<file path="src/rtl/sum_up_accumulator.sv">
// sum_up_accumulator: sums 1..N serially (IDLE/ACC/DONE); ports clk, rst, start, N, ack -> busy, done, count, sum
module sum_up_accumulator #(
  parameter int N_W   = 4,
  parameter int SUM_W = 8
) (
  input  logic             clk,
  input  logic             rst,
  input  logic             start,
  input  logic [N_W-1:0]   N,
  input  logic             ack,
  output logic             busy,
  output logic             done,
  output logic [N_W-1:0]   count,
  output logic [SUM_W-1:0] sum
);
  typedef enum logic [1:0] {IDLE, ACC, DONE} state_t;
  state_t state;
  logic [N_W-1:0] n_reg;
  logic [N_W-1:0] nxt;
  always_comb nxt = count + 1'b1;
  always_ff @(posedge clk) begin
    if (rst) begin
      state <= IDLE;
      n_reg <= '0;
      busy  <= 1'b0;
      done  <= 1'b0;
      count <= '0;
      sum   <= '0;
    end else begin
      case (state)
        IDLE: if (start) begin
          n_reg <= N;
          count <= '0;
          sum   <= '0;
          state <= (N == '0) ? DONE : ACC;
          busy  <= (N != '0);
          done  <= (N == '0);
        end
        ACC: begin
          count <= nxt;
          sum   <= sum + {{(SUM_W-N_W){1'b0}}, nxt};
          if (nxt == n_reg) begin
            state <= DONE;
            busy  <= 1'b0;
            done  <= 1'b1;
          end
        end
        DONE: if (ack) begin
          state <= IDLE;
          done  <= 1'b0;
        end
        default: begin
          state <= IDLE;
          busy  <= 1'b0;
          done  <= 1'b0;
        end
      endcase
    end
  end
endmodule
</file>
<file path="config.mk">
export PLATFORM = asap7
export DESIGN_NAME = sum_up_accumulator
export DESIGN_NICKNAME = d
export VERILOG_FILES = /design/src/rtl/sum_up_accumulator.sv
export SDC_FILE = /design/constraint.sdc
export NUM_CORES = 1
export LEC_CHECK = 0
export ABC_AREA = 1
export CAP_MARGIN = 20
export CORE_MARGIN = 2
export CORE_UTILIZATION = 30
export CORNER = BC
export CTS_CLUSTER_SIZE = 24
export DETAILED_ROUTE_END_ITERATION = 10
export DONT_BUFFER_PORTS = 1
export PLACE_DENSITY_LB_ADDON = 0.1
export REMOVE_ABC_BUFFERS = 1
export SYNTH_ARGS = -nofsm -noshare
export SYNTH_HDL_FRONTEND = slang
export SYNTH_SLANG_ARGS = --single-unit
</file>
<file path="constraint.sdc">
# times in ps, capacitances in fF
create_clock -name clk -period 410 [get_ports clk]
set_input_delay 82 -clock clk [delete_from_list [all_inputs] [get_ports clk]]
set_output_delay 82 -clock clk [all_outputs]
set_load 3 [all_outputs]
</file>
==> metrics.md, run 1 <==
| Metric | Value |
|---|---|
| Run status | finished clean |
| Synthesis-to-finish area growth | 5.371% |
| Share of cells above drive strength 1 | 0.2914 |
| Height of the die | 11.96 um |
| Pleak | 11.67 nW |
| Top routing layer in use | M5 |
| Slew @ Worst Pin | 79.96 ps |
| M2 WL | 150 um |
| Crit. Startpoint | count[0]$_SDFFE_PP0P_ |
| Core area | 59.60 um^2 |
| CP startpoint kind | flip-flop |
| PostCTS Resize Cnt | 0 |
| Ys flop type | DFFHQNx1 |
| Critical path required time | 437 ps |
| DIE AREA | 143.0 um^2 |
| Final Hold Viols | 0 |
| Final setup vio count | 0 |
| P per Cell Area | 14350 mW/mm^2 |
| # DRC | 0 |
| Reg2Reg Depth | 9 |
| Hold Crit Depth | 1 |
| Register bit count reported by yosys | 19 |
| R2R Setup Slk | 156 ps |
| Internal power | 0.0001623 W |
| Count of pins over their slew limit | 0 |
| Most frequent cell after synthesis | INVx1 |
| CP Max Fanout | 9 |
| Switching portion of total power | 0.4352 |
| Setup TNS | 0 ps |
| Post-Place Cell Area | 19.73 um^2 |
| GRT overflow | 0 |
| Nature of the critical path endpoint | flip-flop |
| CTS tree | done |
| Std-Cell Rows | 28 |
| First-pass GRT wire length | 594 um |
| Ant. Diodes | 0 |
| HPWL Detailed | 310.8 um |
| Leading area contributor after synthesis | DFFHQNx1 |
| Synth top cells by count | INVx1, DFFHQNx1, NAND2x1 |
| Finished Core Util | 0.3359 |
| Hold Startpoint | rst |
| Max frequency | 3936 MHz |
| Largest register FFs | 8 |
| CTS clock-pin slew for the worst setup and hold paths | 25 ps |
| Post-Syn Area | 19.00 um^2 |
| Unrepaired setup endpoints after global routing | no |
| Post-route cell area | 20.02 um^2 |
| Port bufs | 0 |
| Period utilization | 0.6197 |
| Routed WL | 378 um |
| Max Buffers Root-to-Sink | 2 |
| Switching power | 0.0001251 W |
| Warnings from Yosys | 1 |
| FFs w/ async S/R, synth | 0 |
| Fin nets | 162 |
| Seq/Total Area, Yosys | 0.2916 |
| Vias in the first global route | 1122 |
| Min cycle time layout | 254.1 ps |
| Max_cap viols | 0 |
| Initial Utilization | 0.3187 |
| Cts hold-fix bufs | 0 |
| Residual antenna-violating net count after detailed routing | 0 |
| Number of DRC markers in iteration 0 | 22 |
| Setup Buffers After CTS | 0 |
| RR Endpoint | sum[6]$_SDFFE_PP0P_ |
| Clock Tree Root | BUFx2 |
| Synth top area share | 0.2916 |
| Drt wl/cell | 1.826 um |
| Worst path arrival time | 281 ps |
| IO Count | 22 |
| Vias | 1191 |
| Pin count of the biggest net entering global routing | 13 |
| Worst VDD drop | 2.556 mV |
| Clk sinks | 19 |
| CTS buffer count | 3 |
| H-tree depth | 1 |
| Seq pwr share | 0.395 |
| Placer congestion estimate | 0.5231 |
| M4 WL | 45 um |
| GRT Overall Usage | 0.03392 |
| Clock power frac | 0.124 |
| Worst hold path type | input port to flip-flop |
| Rel. slew slack | 0.7501 |
| Syn avg cell area | 0.1234 um^2 |
| Die Span X | 11.96 um |
| M3 WL post-DR | 164 um |
| Drt first pass iters | 2 |
| Top cells by area, synth | DFFHQNx1, OAI21x1, NAND2x1 |
| Yosys cell types | 30 |
| Skew-Pair Late Insertion Delay | 34 ps |
| Post-Syn Instances | 154 |
| Comb pwr share | 0.481 |
| Hold EP | sum[7]$_SDFFE_PP0P_ |
| Hold slack final | 39.13 ps |
| Setup Skew | 2.089 ps |
| Critical path class | flip-flop to flip-flop |
| RR Startpoint | count[0]$_SDFFE_PP0P_ |
| Vias per Instance | 5.754 |
## worst max-delay path, stage by stage (launching register included)
cell,delay [ps]
DFFHQNx1,73
XOR2x2,44
FAx1,25
OR2x2,24
AO21x1,15
OAI21x1,21
NAND2x2,12
OAI21x1,11
NAND2x1,12
NOR2x2,8
## power by group through the flow
| stage | combinational [W] | clock [W] | sequential (W) |
|---|---|---|---|
| 2_1_floorplan | 0.000126 | 0 | 0.000115 |
| 3_3_place_gp | 0.000140 | 0 | 0.000116 |
| 3_5_place_dp | 0.000140 | 0 | 0.000117 |
| 4_1_cts | 0.000140 | 0.0000372 | 0.000114 |
| 5_1_grt | 0.000147 | 0.0000396 | 0.000115 |
| 6_report | 0.000138 | 0.0000358 | 0.000113 |
## cell families (layout without fill, tap and decap cells)
logic type | count (synthesis) | in the layout | synth area share
AO/OA/AOI/OAI | 46 | 46 | 0.2686
adder cells (fa/ha/maj) | 2 | 2 | 0.02149
AND/OR/NAND/NOR | 51 | 51 | 0.2840
buffers and inverters | 34 | 31 | 0.1174
XOR/XNOR | 2 | 2 | 0.01688
flip-flops | 19 | 19 | 0.2916
## routing by layer
| layer | GRT usage | vias to the layer above |
|---|---|---|
| M7 | 0 | - |
| M3 | 0.05911 | 57 |
| M1 | - | 486 |
| M5 | 0.01291 | 0 |
| M4 | 0.01857 | 15 |
| M2 | 0.07634 | 633 |
| M6 | 0 | 0 |
## final cells by class
| cell class | instances | area (um^2) |
|---|---|---|
| Fill cell | 298 | 39.58 |
| Multi-Input combinational cell | 101 | 11.23 |
| Sequential cell | 19 | 5.540 |
| Tap cell | 56 | 1.633 |
| Inverter | 27 | 1.327 |
| Clock buffer | 4 | 0.2916 |
## layout by cell type, fill, tap and decap left out, types with 2 or more instances in the layout
| cell | count |
|---|---|
| INVx1 | 21 |
| DFFHQNx1 | 19 |
| NAND2x1 | 14 |
| AND2x2 | 12 |
| OAI21x1 | 11 |
| AOI21x1 | 10 |
| OA21x2 | 10 |
| NOR2x1 | 7 |
| AO21x1 | 7 |
| NAND3x1 | 6 |
| AO32x1 | 5 |
| BUFx2 | 4 |
| INVx2 | 3 |
| NOR2x2 | 3 |
| NAND2x2 | 3 |
| INVx3 | 2 |
| OR2x2 | 2 |
| FAx1 | 2 |
## worst max path at each step
stage                           to  slack [ps]  cells after the start
6_report       sum[6]$_SDFFE_PP0P_         156                      9
5_1_grt        sum[6]$_SDFFE_PP0P_         145                      9
3_5_place_dp   sum[6]$_SDFFE_PP0P_         153                      9
4_1_cts        sum[6]$_SDFFE_PP0P_         154                      9
2_1_floorplan  sum[6]$_SDFFE_PP0P_         164                      9
3_3_place_gp   sum[6]$_SDFFE_PP0P_         156                      9
## stage by stage
step / std cells / setup WS, ps / total power (W)
global route: 207 / 145.1 / 0.0003013
global placement: 203 / 156.3 / 0.0002563
finish: 207 / 155.9 / 0.0002873
floorplan: 147 / 164.1 / 0.0002412
detailed placement: 203 / 152.7 / 0.0002570
CTS: 207 / 154.4 / 0.0002915
(Power assumes the default switching activity.)
==> inputs of run 2 (changes only) <==
==> constraint.sdc (replaced) <==
# times in ps, capacitances in fF
create_clock -name clk -period 235 [get_ports clk]
set_input_delay 47 -clock clk [delete_from_list [all_inputs] [get_ports clk]]
set_output_delay 47 -clock clk [all_outputs]
set_load 3 [all_outputs]
==> run 2 against run 1 <==
Net effect: clock power rose by 80%; via count rose by 4.7%; sequential share of layout area fell by 0.59 points; total power rose by 80%; critical path type unchanged; sequential power rose by 62%; combinational power rose by 96%; sequential cell count did not move; clock skew rose by 0.38 ps.
==> metrics.md, run 2 (synthesis gave the netlist of run 1 again) <==
| Metric | Value |
|---|---|
| Clock Tree Root | BUFx2 |
| Drt wl/cell | 1.745 um (-4.4%) |
| Std-Cell Rows | 28 (unchanged) |
| Pleak | 12.26 nW (+5.1%) |
| CTS tree | done |
| Setup Skew | 2.471 ps (+0.3814 ps) |
| IO Count | 22 (unchanged) |
| Ant. Diodes | 0 (unchanged) |
| Critical path required time | 264 ps (-173 ps) |
| Synthesis-to-finish area growth | 7.673% |
| CP startpoint kind | flip-flop |
| Run status | finished clean |
| Min cycle time layout | 223.2 ps (-30.90 ps) |
| Residual antenna-violating net count after detailed routing | 0 (unchanged) |
| Placer congestion estimate | 0.5316 (+1.6%) |
| Period utilization | 0.9498 (+0.3300) |
| Post-route cell area | 20.46 um^2 (+2.2%) |
| M3 WL post-DR | 163 um (-0.61%) |
| CTS clock-pin slew for the worst setup and hold paths | 26 ps (about the same) |
| H-tree depth | 1 (unchanged) |
| Clock power frac | 0.124 (about the same) |
| Rel. slew slack | 0.8020 (+0.05191) |
| Vias in the first global route | 1199 (+6.9%) |
| Port bufs | 0 (unchanged) |
| Comb pwr share | 0.522 (+0.041) |
| Switching portion of total power | 0.4310 (-0.004244) |
| Seq pwr share | 0.354 (-0.041) |
| Commonest non-fill, non-tap cells in the layout | INVx1, DFFHQNx1, NAND2x1 |
| Cts hold-fix bufs | 0 (unchanged) |
| Vias | 1247 (+4.7%) |
| Worst VDD drop | 4.299 mV (+68%) |
| Power Total | 0.0005182 W (+80%) |
| M2 WL | 143 um (-4.7%) |
| GRT overflow | 0 (unchanged) |
| Share of cells above drive strength 1 | 0.3141 (+0.02271) |
| Post-Place Cell Area | 20.16 um^2 (+2.2%) |
| PostCTS Resize Cnt | 0 (unchanged) |
| CTS buffer count | 3 (unchanged) |
| Worst path arrival time | 252 ps (-29 ps) |
| Core area | 59.60 um^2 (unchanged) |
| Clk sinks | 19 (unchanged) |
| Pin count of the biggest net entering global routing | 13 (unchanged) |
| Die Span X | 11.96 um (unchanged) |
| Routed WL | 370 um (-2.1%) |
| Height of the die | 11.96 um (unchanged) |
| Filler Cell Count | 306 (+2.7%) |
| Vias per Instance | 5.882 (+2.2%) |
| # DRC | 0 (unchanged) |
| Unrepaired setup endpoints after global routing | no |
| Slew @ Worst Pin | 63.35 ps (-16.61 ps) |
| First-pass GRT wire length | 587 um (-1.2%) |
| Setup Buffers After CTS | 0 (unchanged) |
| M4 WL | 42 um (-6.7%) |
| Commonest non-fill, non-tap cell in the layout | INVx1 |
| Worst hold path type | input port to flip-flop |
| Count of pins over their slew limit | 0 (unchanged) |
| Skew-Pair Late Insertion Delay | 35 ps (about the same) |
| Final setup vio count | 0 (unchanged) |
| Max_cap viols | 0 (unchanged) |
| GRT Overall Usage | 0.03314 (-0.0007848) |
| Initial Utilization | 0.3187 (unchanged) |
| Switching power | 0.0002234 W (+79%) |
| DIE AREA | 143.0 um^2 (unchanged) |
| Largest register FFs | 8 (unchanged) |
| P per Cell Area | 25330 mW/mm^2 (+76%) |
| Nature of the critical path endpoint | flip-flop |
| Fin nets | 167 (+3.1%) |
| Critical path class | flip-flop to flip-flop |
| HPWL Detailed | 305.3 um (-1.8%) |
| Drt first pass iters | 4 (+2) |
| Max Buffers Root-to-Sink | 2 (unchanged) |
| Internal power | 0.0002949 W (+82%) |
| Number of DRC markers in iteration 0 | 35 (+59%) |
| CP Max Fanout | 4 (-5) |
| Max frequency | 4480 MHz (+14%) |
| Final Hold Viols | 0 (unchanged) |
-- run 2: cell count changes in the layout (fill, tap and decap cells not counted), sizes merged --
cell and delta:
BUF +5
-- run 2: cell type report --
type                       count  area (um^2)  share of cell area
sequential                    19        5.540              0.2708
clock buffer                   4       0.2916             0.01426
multi-input combinational    101        11.23              0.5488
tap                           56        1.633             0.07983
inverter                      27        1.327             0.06486
timing repair buffer           5       0.4374             0.02138
-- run 2: power groups by stage --
stage	Sequential (W)	Combinational, W	Clock (W)
finish	0.000183	0.000270	0.0000644
global placement	0.000189	0.000273	0
floorplan	0.000200	0.000220	0
detailed placement	0.000189	0.000272	0
global route	0.000185	0.000284	0.0000693
CTS	0.000184	0.000274	0.0000662
-- run 2: critical path, stage by stage, from the launching register on --
cell,delay (ps)
DFFHQNx1,46
BUFx3,20
INVx4,6
NOR2x1,12
FAx1,33
OR2x2,22
AO21x1,15
OAI21x1,17
NAND2x1,16
AO21x1,17
AND2x4,14
-- run 2: worst paths after layout --
path | from | to | slack [ps] | cells past startpoint
max reg2reg | count[0]$_SDFFE_PP0P_ | sum[4]$_SDFFE_PP0P_ | 12 | 10
min reg2reg | n_reg[0]$_SDFFE_PP0P_ | n_reg[0]$_SDFFE_PP0P_ | 50 | 2
min | rst | sum[3]$_SDFFE_PP0P_ | 3 | 1
max | count[0]$_SDFFE_PP0P_ | sum[4]$_SDFFE_PP0P_ | 12 | 10
-- run 2: through the flow --
stage	setup WS, ps	util	std cells	hold slack, ps	setup TNS (ps)
2_1_floorplan	-10.93	-	147	41.73	-35.27
3_3_place_gp	13.52	0.3383	208	42.80	0
3_5_place_dp	11.28	0.3383	208	42.74	0
4_1_cts	11.41	0.3432	212	1.834	0
5_1_grt	1.780	0.3432	212	0.8761	0
6_report	11.81	0.3432	212	2.700	0
-- run 2: layer usage --
layer	GRT usage	vias up	part of all wire
M1	-	496	-
M2	0.06788	673	0.39
M3	0.06107	61	0.44
M4	0.01943	17	0.11
M5	0.01468	0	0.057
M6	0	0	0
M7	0	-	0
